## src/rtl/trig_dec_pkg.sv

```systemverilog
// Shared definitions for the serial trigger stream decoder: FSM encoding and frame geometry.
package trig_dec_pkg;

  typedef enum logic [1:0] {
    IDLE = 2'd0,
    TAGB = 2'd1,
    PRTY = 2'd2
  } state_e;

  // Clocks from start-bit sample to the next possible start bit.
  function automatic int unsigned FRAME_LEN(input int unsigned tag_w);
    return tag_w + 2;
  endfunction

endpackage

```

## src/rtl/trig_tag_fifo.sv

```systemverilog
// Synchronous show-ahead FIFO holding {tag, parity-error} entries for the readout logic.
module trig_tag_fifo #(
  parameter int W     = 3,
  parameter int DEPTH = 4
) (
  input  logic         Clock,
  input  logic         Reset,
  input  logic         push,
  input  logic         pop,
  input  logic [W-1:0] din,
  output logic [W-1:0] dout,
  output logic         full,
  output logic         empty
);

  localparam int AW = $clog2(DEPTH);
  localparam int CW = AW + 1;

  logic [W-1:0]  mem [DEPTH];
  logic [AW-1:0] wr_ptr;
  logic [AW-1:0] rd_ptr;
  logic [CW-1:0] count;
  logic          do_push;
  logic          do_pop;

  assign full  = (count == CW'(DEPTH));
  assign empty = (count == '0);

  // A pop frees the head slot in the same edge, so a full FIFO still accepts a push then.
  assign do_pop  = pop && !empty;
  assign do_push = push && (!full || do_pop);

  always_ff @(posedge Clock) begin
    if (do_push) begin
      mem[wr_ptr] <= din;
    end
  end

  always_ff @(posedge Clock) begin
    if (Reset) begin
      wr_ptr <= '0;
      rd_ptr <= '0;
      count  <= '0;
    end else begin
      if (do_push) begin
        wr_ptr <= wr_ptr + AW'(1);
      end
      if (do_pop) begin
        rd_ptr <= rd_ptr + AW'(1);
      end
      case ({do_push, do_pop})
        2'b10:   count <= count + CW'(1);
        2'b01:   count <= count - CW'(1);
        default: count <= count;
      endcase
    end
  end

  assign dout = empty ? '0 : mem[rd_ptr];

endmodule

```

## src/rtl/trigger_stream_decoder.sv

```systemverilog
// Decodes start/tag/parity frames from the synchronised trigger pin, pulses Tack per accepted
// frame, queues {tag, parity error} for readout and keeps saturating status counters.
module trigger_stream_decoder
  import trig_dec_pkg::*;
#(
  parameter int TAG_W       = 2,
  parameter int PARITY_ODD  = 1,
  parameter int DROP_ON_ERR = 0,
  parameter int FIFO_DEPTH  = 4,
  parameter int CNT_W       = 16
) (
  input  logic             Clock,
  input  logic             Reset,
  input  logic             Trig,
  output logic             Tack,
  input  logic             TagRd,
  output logic             TagValid,
  output logic [TAG_W-1:0] Tag,
  output logic             TagPErr,
  output logic [CNT_W-1:0] NTrig,
  output logic [CNT_W-1:0] NPrtyErr,
  output logic [CNT_W-1:0] NSeqErr,
  output logic [CNT_W-1:0] NOvfl,
  output state_e           State
);

  localparam int BCW = $clog2(FRAME_LEN(TAG_W));

  state_e           state;
  logic [BCW-1:0]   bit_cnt;
  logic [TAG_W-1:0] tag_sr;
  logic [TAG_W-1:0] last_tag;
  logic [TAG_W-1:0] next_tag;
  logic             armed;

  logic             frame_end;
  logic             perr;
  logic             accept;
  logic             seq_bad;
  logic             ovfl;
  logic             fifo_full;
  logic             fifo_empty;
  logic [TAG_W:0]   fifo_dout;

  assign State     = state;
  assign frame_end = (state == PRTY);
  assign perr      = ((^tag_sr) ^ Trig) != (PARITY_ODD != 0);
  assign accept    = frame_end && !(perr && (DROP_ON_ERR != 0));
  assign next_tag  = last_tag + TAG_W'(1);
  // Only clean frames take part in the sequence check; the first one after reset just arms it.
  assign seq_bad   = frame_end && !perr && armed && (tag_sr != next_tag);
  assign ovfl      = accept && fifo_full && !TagRd;

  always_ff @(posedge Clock) begin
    if (Reset) begin
      state    <= IDLE;
      bit_cnt  <= '0;
      tag_sr   <= '0;
      last_tag <= '0;
      armed    <= 1'b0;
      Tack     <= 1'b0;
    end else begin
      Tack <= accept;
      case (state)
        IDLE: begin
          if (Trig) begin
            state   <= TAGB;
            bit_cnt <= '0;
          end
        end
        TAGB: begin
          tag_sr <= TAG_W'({tag_sr, Trig});
          if (bit_cnt == BCW'(TAG_W - 1)) begin
            state <= PRTY;
          end else begin
            bit_cnt <= bit_cnt + BCW'(1);
          end
        end
        PRTY: begin
          state <= IDLE;
          if (!perr) begin
            last_tag <= tag_sr;
            armed    <= 1'b1;
          end
        end
        default: state <= IDLE;
      endcase
    end
  end

  always_ff @(posedge Clock) begin
    if (Reset) begin
      NTrig    <= '0;
      NPrtyErr <= '0;
      NSeqErr  <= '0;
      NOvfl    <= '0;
    end else begin
      if (frame_end && (NTrig != '1)) begin
        NTrig <= NTrig + CNT_W'(1);
      end
      if (frame_end && perr && (NPrtyErr != '1)) begin
        NPrtyErr <= NPrtyErr + CNT_W'(1);
      end
      if (seq_bad && (NSeqErr != '1)) begin
        NSeqErr <= NSeqErr + CNT_W'(1);
      end
      if (ovfl && (NOvfl != '1)) begin
        NOvfl <= NOvfl + CNT_W'(1);
      end
    end
  end

  // Readout handshake: an entry transfers on a clock edge where TagValid and TagRd are both high;
  // TagRd while TagValid is low is ignored, and Tag/TagPErr hold until the transfer.
  trig_tag_fifo #(
    .W     (TAG_W + 1),
    .DEPTH (FIFO_DEPTH)
  ) u_fifo (
    .Clock (Clock),
    .Reset (Reset),
    .push  (accept),
    .pop   (TagRd),
    .din   ({tag_sr, perr}),
    .dout  (fifo_dout),
    .full  (fifo_full),
    .empty (fifo_empty)
  );

  assign TagValid = !fifo_empty;
  assign Tag      = fifo_dout[TAG_W:1];
  assign TagPErr  = fifo_dout[0];

endmodule

```

## config.mk

```make
export PLATFORM = ihp-sg13g2
export DESIGN_NAME = trigger_stream_decoder
export DESIGN_NICKNAME = d
export VERILOG_FILES = /design/src/rtl/trig_dec_pkg.sv /design/src/rtl/trig_tag_fifo.sv /design/src/rtl/trigger_stream_decoder.sv
export SDC_FILE = /design/constraint.sdc
export NUM_CORES = 1
export LEC_CHECK = 0
export ABC_AREA = 1
export BUFFER_PORTS_ARGS = -buffer_cell sg13g2_buf_2
export CAP_MARGIN = 20
export CORE_MARGIN = 35
export CORE_UTILIZATION = 41
export DETAILED_ROUTE_END_ITERATION = 8
export PLACE_DENSITY = 0.6
export SETUP_SLACK_MARGIN = 0.5
export SKIP_CTS_REPAIR_TIMING = 1
export SLEW_MARGIN = 20
export SYNTH_ARGS = -nofsm -noshare
export SYNTH_HDL_FRONTEND = slang
export SYNTH_SLANG_ARGS = --single-unit
```

## constraint.sdc

```tcl
create_clock -name Clock -period 2.57 [get_ports Clock]
set_clock_uncertainty 0.05 [all_clocks]
set_input_delay 0.771 -clock Clock [delete_from_list [all_inputs] [get_ports Clock]]
set_output_delay 0.771 -clock Clock [all_outputs]
set_load 0.05 [all_outputs]
```

==> After elaboration in Yosys (flattened, before gate mapping) <==
Memory sizes are Yosys's and may differ from the RTL's. A register that Yosys moved wholly into a read port is not among the register bits.
Cells that the tools add are included.
Widths: inputs -> output; s select.
{ "word_totals": {"reg_bits": 81, "mem_bits_rw": 12, "inputBits": 4, "wordCells": 76, "memories": 1} }
{ "classes": {"add_sub_neg": 10, "eq_ne": 14, "mux": 12, "n_bitwise": 2, "reduce_logical": 24} }
{ "mem_list": {"columns": ["memory", "words", "word_bits", "read_ports", "rd_ports_with_merged_regs", "write_ports", "line_no", "source"], "rows": [
  ["u_fifo.mem", 4, 3, 1, 1, 1, "trig_tag_fifo.sv:19", "logic [W-1:0] mem [DEPTH];"]
]} }
{ "ops": {"columns": ["op", "count"], "rows": [
  ["$add 16x1->16 const B", 4],
  ["$ne 16x16->1 const B", 4],
  ["$logic_and 1x1->1", 12],
  ["$mux 2", 6],
  ["$add 2x1->2 const B", 4],
  ["$pmux 2 s2", 2],
  ["$eq 2x1->1 const B", 3],
  ["$ne 2x2->1 const B", 3],
  ["$pmux 3 s2", 1],
  ["$eq 2x2->1 const B", 2],
  ["$reduce_and 2->1", 2],
  ["$reduce_bool 2->1", 2],
  ["$add 3x1->3 const B", 1],
  ["$eq 3x3->1 const B", 1],
  ["$logic_not 1->1", 3],
  ["$logic_not 3->1", 1],
  ["$mux 3", 1],
  ["$reduce_and 3->1", 1],
  ["$sub 3x1->3 const B", 1],
  ["$logic_not 2->1", 1],
  ["$mux 1", 2],
  ["$ne 2x2->1", 1],
  ["$reduce_xor 2->1", 1],
  ["$logic_or 1x1->1", 1],
  ["2 further kinds", 2]
]} }

==> Depth between registers and ports, before layout <==
Gate-level depths: netlist of the first run.
{ "depth": {"depth_word": 7, "mapped_depth": 16, "mapped_depth_nobuf": 15} }

==> Modules after synthesis <==
From an unflattened synthesis of the first run, not the netlist that was laid out.
{ "hier_totals": {"hier_cells": 621, "area_unflattened_um2": 9607.1} }
{ "modules_own_cells": {"columns": ["module", "n_inst", "cells_each", "area_each_um2", "seq_area_each_um2"], "rows": [
  ["trigger_stream_decoder", 1, 498, 7738.3, 3625.2],
  ["trig_tag_fifo", 1, 123, 1868.8, 1028.8]
]} }

==> Worst setup path before layout of the first run <==
OpenSTA, ideal clock, no wires.
{ "synth_timing": {"path_type": "input-to-reg", "from": "input port Trig", "to": "register NSeqErr[0]", "arrival_ns": 1.871, "t_required_ns": 2.397, "slack_ns": 0.526, "cell_stages": 10, "cell_sequence": "xnor2_1 > xnor2_1 > inv_1 > nor2_2 > inv_1 > nor4_1 > nand2_1 > buf_2 > xor2_1 > nor2_1"} }
{ "synth_via": {"elab_chain_len": 5} }
{ "synth_rtl": {"columns": ["element", "line_no", "source"], "rows": [
  ["start: declaration", "trigger_stream_decoder.sv:14", "input logic Trig,"],
  ["$xor 1x1->1", "trigger_stream_decoder.sv:47", "assign perr = ((^tag_sr) ^ Trig) != (PARITY_ODD != 0);"],
  ["$logic_and 1x1->1 (3 in series)", "trigger_stream_decoder.sv:51", "assign seq_bad = frame_end && !perr && armed && (tag_sr != next_tag);"],
  ["$logic_and 1x1->1", "trigger_stream_decoder.sv:104", "if (seq_bad && (NSeqErr != '1)) begin"],
  ["end signal: assignment", "trigger_stream_decoder.sv:105", "NSeqErr <= NSeqErr + CNT_W'(1);"],
  ["end: declaration", "trigger_stream_decoder.sv:22", "output logic [CNT_W-1:0] NSeqErr,"]
]} }
Every way passes these cells.
A chain may end at the register's enable or synchronous reset.

==> Worst setup path in the final report of the first run <==
{ "layout_timing": {"from": "register NPrtyErr[0]", "to": "register NPrtyErr[11]"} }
{ "layout_via": {"elab_chain_len": 2, "elab_cells_between_ends": 3, "classes_between": "add/sub: 1; eq/ne: 1; reduce/logical: 1"} }
{ "layout_rtl": {"columns": ["element", "line_no", "source"], "rows": [
  ["start: declaration", "trigger_stream_decoder.sv:21", "output logic [CNT_W-1:0] NPrtyErr,"],
  ["start signal: assignment", "trigger_stream_decoder.sv:102", "NPrtyErr <= NPrtyErr + CNT_W'(1);"],
  ["branches (longest 2 deep; another with $add 16x1->16)", null, null]
]} }
Several ways; the timed one is not identified.

==> reports/metrics.yaml, run 1 <==
route:
  drcViolationCount: 0
  num_vias: 4357
  drtIter0Drc: 181
  avgRoutedWirePerCell_um: 21.12
  drt-pass1-iter-count: 4
  wirelength_um: 17700
  antenna_left: 0
  avgViaCountPerCell: 5.199
power_and_ir_drop:
  p_clk_share_pct: 35.7
  pwr-share-seq_pct: 55.4
  p_sw_uw: 710.6
  ir_drop_mv: 11.54
  combPwrFrac_pct: 8.9
  p_int_mw: 3.117
  powerDensity_mw_per_mm2: 330.0
  switching_share_pct: 18.56
  total_power_mw: 3.829
  total_leakage_power_nw: 665.6
min_path:
  hold_class: "reg -> reg"
sta:
  hold_violations: 0
  fin_crit_ps: 1990
  rsz0062_at_grt: "true"
  hold-worst-slack_ps: 224.3
  slew_headroom_pct: 84.24
  final.period_utilization_pct: 77.44
  worst_slack_ps: 579.7
  setup-violations-final: 0
  worstMarginPinSlew_ps: 395.2
  drv_fanout: 1
  max_freq_mhz: 502.4
  drv_slew: 0
  fin_setup_tns_ps: 0
finish:
  final_common_cell: "tiehi"
  final_cell_mix: "tiehi, dfrbpq_1, nor2_1"
  final_nets: 843
  stdcell_count: 838
  antenna_cells: 0
  areaGrowthSynthToFinish_pct: 27.32
  drive_above_1_share_pct: 17.66
placement:
  pre_cts_ws_ps: 157.3
  place.gp.congestion: 0.5002
  dp.cells: 777
  place.port_buffers: 74
  dp_hpwl_um: 13880
grt:
  grt_pass1_vias: 4325
  grt_pass1_wl_um: 27190
  antenna_found_initial: 0
  grt_overflow: 0
  grt_max_degree: 17
  gr-usage-all-layers_pct: 4.862
synth:
  syn_area_mm2: 0.009112
  yosys.area.top_type: "dfrbpq_1"
  postSynthAreaPerCell_um2: 15.09
  synth_top_area_share_pct: 51.08
  synth_area_leaders: "dfrbpq_1, nor2_1, nand2_1, a21oi_1, nand3_1"
  ys_ff_latch: 95
  syn_inst: 604
  ys_warn_count: 1
  ys_seq_area_share_pct: 51.08
  synth_cell_type_count: 30
clock_tree:
  clkTransAtPathRegs_ps: 30
  htreeDepth: 4
  clock_sinks: 95
  clock_latency_ps: 300
  root_buffer: "buf_8"
  numCtsBuffers: 17
  clock_path_buffers: 2
  cts_tree: "done"
worst_setup_path:
  critical_path_class: "reg -> reg"
  cp_slowest_cell: "nand4_1"
  r2r_setup_slack_ps: 580
  slowest_delay_ps: 210
  critPathCaptureType: "register"
  crit_buf_inv: 9
  cp.required_ps: 2690
  cp_top_family: "simple AND/OR/NAND/NOR gates"
  path_max_fanout: 5
  worst_ep_arrival_time_ps: 2110
  cpMostUsedCell: "buf_1"
  cp_cell_sequence: "nand2_2 -> nor3_2 -> nand4_1 -> nor3_2 -> buf_1 -> buf_1 -> buf_1 -> buf_1 -> buf_1 -> buf_1 -> buf_1 -> buf_1 -> buf_1 -> nand3_1 -> xnor2_1 -> nand3_1 -> a21oi_2"
  setup.worst_path.start_class: "register"
outcome:
  violations: "max-fanout violations"
  status: "complete, but fails checks"
floorplan:
  die_x_um: 219.1
  ioPinCount: 75
  initial_core_util_pct: 42.63
  rows: 38
  die_h_um: 219.1
  dieArea_mm2: 0.04799
  core_mm2: 0.02137
  well_tap_count: 0
job:
  cap_violations: 0
-- synthesized netlist by cell type (all sizes together) --
cell type	instances
dfrbpq	95
buf	22
o21ai	26
nand2b	9
xor2	8
tiehi	1
inv	61
nor2b	15
a22oi	1
a21o	2
xnor2	25
and3	2
and2	2
nand2	84
a21oi	60
nand4	5
nor3	32
nand3	48
nand3b	1
nor4	3
nor2	102
-- final cells by class --
| type | instances | area (µm²) |
|---|---|---|
| Fill cell | 1226 | 9772 |
| Sequential cell | 95 | 4661 |
| Multi-Input combinational cell | 425 | 3926 |
| Timing Repair Buffer | 144 | 1219 |
| Clock buffer | 17 | 749.3 |
| Tie cell | 95 | 689.5 |
| Inverter | 61 | 350.2 |
| Clock inverter | 1 | 5.443 |
-- path summary, 6_finish.rpt --
path	end	startpoint	cells after the start
setup / recovery	NPrtyErr[11]	NPrtyErr[0]	17
hold / removal	State[1]	bit_cnt[1]	1
setup reg to reg	NPrtyErr[11]	NPrtyErr[0]	17
hold reg to reg	State[1]	bit_cnt[1]	1
-- state kept, by name (all words and copies together), names as in the netlist, 3 cells and up, named ones only --
name	cells
NOvfl	16
NPrtyErr	16
NSeqErr	16
NTrig	16
u_fifo.count	3
u_fifo.mem	12
-- power by group through the flow --
stage / logic [mW] / clock network [mW] / registers (mW)
2_1_floorplan: 0.245 / 0 / 2.13
3_3_place_gp: 0.330 / 0 / 2.13
3_5_place_dp: 0.339 / 0 / 2.14
4_1_cts: 0.341 / 1.40 / 2.12
5_1_grt: 0.381 / 1.46 / 2.12
6_report: 0.341 / 1.37 / 2.12
-- per-layer routing --
metal   GRT usage, %  up-vias  wire (µm)
Metal5             0        -          6
Metal4             0        2        350
Metal3         7.751       55       7425
Metal2         12.13     1900       9914
Metal1             -     2400          -
-- logic make-up (layout without fill, tap and decap cells) --
kind of cell,after synthesis,in the layout,synth area share (%)
AND/OR/NAND/NOR,303,303,28.10
flip-flops,95,95,51.08
AO/OA/AOI/OAI,89,89,9.199
buffers and inverters,83,223,6.292
XOR/XNOR,33,33,5.257
other,1,95,0.07965
-- through the flow --
stage | utilization (%) | area, µm²
floorplan | - | 9794
global placement | 48.83 | 10440
detailed placement | 48.83 | 10440
CTS | 52.36 | 11190
global route | 54.28 | 11600
finish | 54.28 | 11600
(Power assumes the default switching activity.)
==> run 2: changes to the inputs <==
Settings changed: ABC_AREA 1 to 0, PLACE_DENSITY 0.6 to 0.62.
Clock period 2.57 ns to 1.83 ns, I/O delays scaled along.
==> run 2 against run 1 <==
The flow still finishes with violations (max-fanout violations); clock-buffer cell count up 14; setup slack got worse by 300 ps; register-to-register slack worse by 170 ps; synthesized cell count is 12% lower; global-route usage about the same; largest power group unchanged.
==> reports/metrics.yaml, run 2 <==
outcome:
  status: "complete, but fails checks"  # unchanged
  violations: "max-fanout violations"  # unchanged
finish:
  final_cell_mix: "tiehi, buf_1, dfrbpq_1"  # was tiehi, dfrbpq_1, nor2_1
  final_common_cell: "tiehi"  # unchanged
  drive_above_1_share_pct: 23.38  # was 17.66%
  stdcell_count: 787  # was 838
  fillers: 1189  # was 1226
  antenna_cells: 0  # unchanged
  final_nets: 778  # was 843
  seqCellArea_mm2: 0.004696  # was 0.004661 mm²
  areaGrowthSynthToFinish_pct: 37.52  # was 27.32%
  multi_input_area_mm2: 0.004293  # was 0.003926 mm²
placement:
  place.port_buffers: 74  # unchanged
  pre_cts_ws_ps: -1.365  # was 157.3 ps
  dp.cells: 705  # was 777
  place.gp.congestion: 0.5045  # was 0.5002
  dp_hpwl_um: 14070  # was 13880 µm
clock_tree:
  htreeDepth: 4  # unchanged
  cts_tree: "done"  # unchanged
  numCtsBuffers: 17  # unchanged
  clock_latency_ps: 300  # about the same
  clock_sinks: 95  # unchanged
  root_buffer: "buf_8"  # unchanged
  clock_path_buffers: 2  # unchanged
  clkTransAtPathRegs_ps: 30  # about the same
route:
  drtIter0Drc: 205  # was 181
  wl_metal4_um: 345  # was 350 µm
  num_vias: 4332  # was 4357
  wl_metal3_um: 7292  # was 7425 µm
  drcViolationCount: 0  # unchanged
  drt-pass1-iter-count: 4  # unchanged
  metal2Wirelength_um: 10940  # was 9914 µm
  avgViaCountPerCell: 5.504  # was 5.199
  wirelength_um: 18570  # was 17700 µm
  avgRoutedWirePerCell_um: 23.60  # was 21.12 µm
  antenna_left: 0  # unchanged
worst_setup_path:
  cp_cell_sequence: "mux4_1 -> nor2b_2 -> buf_8"  # was nand2_2 -> nor3_2 -> nand4_1 -> nor3_2 -> buf_1 -> buf_1 -> buf_1 -> buf_1 -> buf_1 -> buf_1 -> buf_1 -> buf_1 -> buf_1 -> nand3_1 -> xnor2_1 -> nand3_1 -> a21oi_2
  critical_path_class: "reg -> out"  # was reg -> reg
  path_max_fanout: 3  # was 5
  slowest_delay_ps: 250  # was 210 ps
  cp_top_family: "multiplexers"  # was simple AND/OR/NAND/NOR gates
  cp_slowest_cell: "mux4_1"  # was nand4_1
  worst_ep_arrival_time_ps: 950  # was 2110 ps
  cp.required_ps: 1230  # was 2690 ps
  setup.worst_path.start_class: "register"  # unchanged
  crit_buf_inv: 1  # was 9
  regToRegStartpoint: "tag_sr[0]"  # was NPrtyErr[0]
  critPathCaptureType: "output pin"  # was register
sta:
  worst_slack_ps: 276.9  # was 579.7 ps
  fin_crit_ps: 1553
  drv_fanout: 1  # unchanged
  fin_setup_tns_ps: 0  # unchanged
  worstMarginPinSlew_ps: 267.0  # was 395.2 ps
  setup-violations-final: 0  # unchanged
  max_freq_mhz: 643.9
  rsz0062_at_grt: "true"  # unchanged
  hold-worst-slack_ps: 233.5  # was 224.3 ps
  drv_slew: 0  # unchanged
  hold_violations: 0  # unchanged
  final.period_utilization_pct: 84.87
  slew_headroom_pct: 89.35  # was 84.24%
grt:
  gr-usage-all-layers_pct: 4.890  # was 4.862%
  grt_max_degree: 17  # unchanged
  antenna_found_initial: 0  # unchanged
  grt_pass1_wl_um: 27350  # was 27190 µm
  grt_overflow: 0  # unchanged
  grt_pass1_vias: 4161  # was 4325
floorplan:
  initial_core_util_pct: 41.81  # was 42.63%
  ioPinCount: 75  # unchanged
  die_x_um: 220.3  # was 219.1 µm
  core_mm2: 0.02215  # was 0.02137 mm²
  die_h_um: 220.3  # was 219.1 µm
  dieArea_mm2: 0.04853  # was 0.04799 mm²
  rows: 39  # was 38
  well_tap_count: 0  # unchanged
synth:
  ys_ff_latch: 95  # unchanged
  synth.most_common_cell: "dfrbpq_1"  # unchanged
  ys.flop_type: "dfrbpq_1"  # unchanged
  synth_common_cells: "dfrbpq_1, nor2_1, a21oi_1, nand2_1, mux2_1"  # was dfrbpq_1, nor2_1, nand2_1, inv_1, a21oi_1
  syn_area_mm2: 0.009261  # was 0.009112 mm²
  synth_area_leaders: "dfrbpq_1, mux2_1, nor2_1, a21oi_1, nand2_1"  # was dfrbpq_1, nor2_1, nand2_1, a21oi_1, nand3_1
  synth_cell_type_count: 38  # was 30
  ys_seq_area_share_pct: 50.25  # was 51.08%
  ys_warn_count: 1  # unchanged
  syn_inst: 534  # was 604
  yosys.area.top_type: "dfrbpq_1"  # unchanged
  synth_top_area_share_pct: 50.25  # was 51.08%
  postSynthAreaPerCell_um2: 17.34  # was 15.09 µm²
power_and_ir_drop:
  ir_drop_mv: 5.429  # was 11.54 mV
  powerDensity_mw_per_mm2: 396.6  # was 330.0 mW/mm²
  total_leakage_power_nw: 676.6  # was 665.6 nW
min_path:
  hold_class: "reg -> reg"  # unchanged
  min_from: "u_fifo.mem[2][0]"  # was bit_cnt[1]
job:
  cap_violations: 0  # unchanged
## run 2: through the flow
step | total power [mW] | utilization [%] | area, µm²
floorplan | 2.980 | - | 10100
global placement | 3.003 | 47.94 | 10620
detailed placement | 3.005 | 47.94 | 10620
CTS | 5.069 | 51.81 | 11470
global route | 5.184 | 57.50 | 12740
finish | 5.051 | 57.50 | 12740
## run 2: path summary, 6_finish.rpt
kind                       to  slack, ps  cells past startpoint
min reg2reg  u_fifo.mem[2][0]        230                      2
max                   TagPErr        280                      3
min          u_fifo.mem[2][0]        230                      2
max reg2reg       NSeqErr[10]        410                      7
## run 2: cells by family (layout without fill, tap and decap cells)
family          after synthesis  in the layout  share of synthesized area (%)
buf+inv                      52            211                          5.231
flops                        95             95                          50.25
xor+xnor                     24             24                          3.762
other cells                   1             95                        0.07837
mux                          33             33                          7.151
compound gates               71             71                          7.170
simple gates                258            258                          26.35
## run 2: power breakdown
part           internal [mW]  switching [mW]
Sequential              2.84          0.0113
Combinational         0.0648          0.0867
Clock                   1.40           0.654
## run 2: worst min-delay path, delay by kind of cell, from the launching register on
kind               cells  cell delay [ps]
DFF                    1              170
AOI/OAI and AO/OA      1               40
and+or+nand+nor        1               40
## run 2: per-layer routing
| metal | global-route usage, % | share of wire [%] | up-vias |
|---|---|---|---|
| Metal5 | 0 | 0 | - |
| Metal4 | 0 | 1.9 | 0 |
| Metal3 | 7.309 | 39 | 65 |
| Metal2 | 12.83 | 59 | 1935 |
| Metal1 | - | - | 2332 |
## run 2: cell type report
type / instances / area share, %
clock inverter: 1 / 0.04274
multi-input combinational: 386 / 33.71
tie: 95 / 5.414
inverter: 18 / 0.7693
timing repair buffer: 161 / 16.51
sequential: 95 / 36.87
clock buffer: 31 / 6.682
==> run 3: changes to the inputs <==
Clock period 1.83 ns to 1.32 ns, I/O delays scaled along.
==> run 3 against run 2 <==
The run ends with max-fanout violations, negative setup slack unresolved; first-iteration DRC count unchanged; via count up 8.7%; flip-flop and latch count unchanged; design area is 15% higher; critical path type unchanged; critical endpoint is now Tag[0]; largest power group unchanged.
==> reports/metrics.yaml, run 3 (synthesis gave the netlist of run 2 again) <==
placement:
  dp_hpwl_um: 14450  # was 14070 µm
  place.gp.congestion: 0.5247  # was 0.5045
  dp.cells: 750  # was 705
  place.port_buffers: 74  # unchanged
outcome:
  violations: "max-fanout violations, negative setup slack"  # was max-fanout violations
  status: "complete, but fails checks"  # unchanged
clock_tree:
  clkTransAtPathRegs_ps: 30  # about the same
  htreeDepth: 4  # unchanged
  clock_path_buffers: 2  # unchanged
  clock_latency_ps: 310  # was 300 ps
  cts_tree: "done"  # unchanged
  root_buffer: "buf_8"  # unchanged
  numCtsBuffers: 17  # unchanged
  clock_sinks: 95  # unchanged
route:
  num_vias: 4711  # was 4332
  drt-pass1-iter-count: 4  # unchanged
  wirelength_um: 20850  # was 18570 µm
  avgViaCountPerCell: 5.378  # was 5.504
  antenna_left: 0  # unchanged
  avgRoutedWirePerCell_um: 23.80  # was 23.60 µm
  drcViolationCount: 0  # unchanged
  drtIter0Drc: 205  # unchanged
worst_setup_path:
  slowest_delay_ps: 240  # was 250 ps
  cp_top_family: "multiplexers"  # unchanged
  cp_cell_sequence: "mux4_1 -> nor2b_2 -> buf_8"  # unchanged
  critical_path_class: "reg -> out"  # unchanged
  critPathCaptureType: "output pin"  # unchanged
  cp.required_ps: 870  # was 1230 ps
  worst_ep_arrival_time_ps: 950  # about the same
  path_max_fanout: 3  # unchanged
  crit_buf_inv: 1  # unchanged
  setup.worst_path.start_class: "register"  # unchanged
  cp_slowest_cell: "mux4_1"  # unchanged
power_and_ir_drop:
  combPwrFrac_pct: 3.8  # was 3.0%
  p_clk_share_pct: 39.9  # was 40.6%
  p_sw_mw: 1.053  # was 752.1 µW
  powerDensity_mw_per_mm2: 477.3  # was 396.6 mW/mm²
  ir_drop_mv: 10.01  # was 5.429 mV
  p_int_mw: 5.966  # was 4.299 mW
  pwr-share-seq_pct: 56.3  # was 56.4%
  switching_share_pct: 15.00  # was 14.89%
  total_leakage_power_nw: 608.2  # was 676.6 nW
floorplan:
  die_h_um: 220.3  # unchanged
  well_tap_count: 0  # unchanged
  rows: 39  # unchanged
  die_x_um: 220.3  # unchanged
  ioPinCount: 75  # unchanged
  initial_core_util_pct: 41.81  # unchanged
  dieArea_mm2: 0.04853  # unchanged
  core_mm2: 0.02215  # unchanged
sta:
  fin_crit_ps: 1397
  worst_slack_ps: -77.08  # was 276.9 ps
  setup-violations-final: 6  # was 0
  fin_setup_tns_ps: -305.9  # was 0 ps
  slew_headroom_pct: 91.08  # was 89.35%
  worstMarginPinSlew_ps: 223.6  # was 267.0 ps
  hold-worst-slack_ps: 232.8  # was 233.5 ps
  max_freq_mhz: 715.8
  drv_fanout: 1  # unchanged
  final.period_utilization_pct: 105.8
  rsz0062_at_grt: "true"  # unchanged
  hold_violations: 0  # unchanged
  drv_slew: 0  # unchanged
min_path:
  hold_class: "reg -> reg"  # unchanged
grt:
  grt_pass1_vias: 4421  # was 4161
  gr-usage-all-layers_pct: 5.038  # was 4.890%
  antenna_found_initial: 0  # unchanged
  grt_pass1_wl_um: 28140  # was 27350 µm
  grt_overflow: 0  # unchanged
  grt_max_degree: 17  # unchanged
finish:
  fillers: 1035  # was 1189
  stdcell_count: 876  # was 787
  final_cell_mix: "buf_1, tiehi, buf_8"  # was tiehi, buf_1, dfrbpq_1
  postLayoutCoreUtil_pct: 66.40  # was 57.50%
  drive_above_1_share_pct: 37.56  # was 23.38%
  areaGrowthSynthToFinish_pct: 58.82  # was 37.52%
  final_nets: 871  # was 778
  antenna_cells: 0  # unchanged
  final_common_cell: "buf_1"  # was tiehi
job:
  cap_violations: 0  # unchanged
[run 3: cell types whose count changed in the layout (fill, tap and decap cells not counted), sizes merged]
cell,delta
buf,+89
[run 3: metal layers]
layer	part of all wire (%)	routed length [µm]	track usage (%)	up-vias
Metal1	-	-	-	2519
Metal2	58	12160	12.56	2101
Metal3	40	8309	8.052	89
Metal4	1.8	365	0	2
Metal5	0.034	7	0	-
[run 3: area by class of cell]
type	instances	area (µm²)	area share [%]
multi-input cells	386	4558	30.99
clock inverters	1	5.443	0.03701
flip-flops and latches	95	4785	32.53
clock buffers	27	821.9	5.588
tie cells	95	689.5	4.688
inverters	18	112.5	0.7649
repair buffers	254	3736	25.40
[run 3: power groups by stage]
stage	registers [mW]	clock network (mW)	logic [mW]
2_1_floorplan	3.99	0	0.194
3_3_place_gp	3.98	0	0.205
3_5_place_dp	3.99	0	0.209
4_1_cts	3.95	2.84	0.210
5_1_grt	3.95	2.96	0.288
6_report	3.95	2.80	0.264
[run 3: metrics by stage]
stage / power, mW / cell area [µm²] / setup WS, ps
after floorplan: 4.182 / 10620 / -235.9
final: 7.020 / 14710 / -77.08
after global placement: 4.190 / 11220 / -222.6
after detailed placement: 4.195 / 11220 / -255.1
after global routing: 7.197 / 14710 / -133.4
after CTS: 7.003 / 12050 / -136.8
[run 3: worst min-delay path: cells and delay by family (launching register included)]
family	cells	cell delay [ps]
DFF	1	180
and+or+nand+nor	1	40
AOI/OAI and AO/OA	1	30
[run 3: worst paths after layout]
check        startpoint         end  slack, ps  cells past startpoint
min reg2reg  bit_cnt[1]  bit_cnt[1]        230                      2
min          bit_cnt[1]  bit_cnt[1]        230                      2
max            register      Tag[0]        -80                      3
max reg2reg   tag_sr[0]  NSeqErr[6]        -50                      8
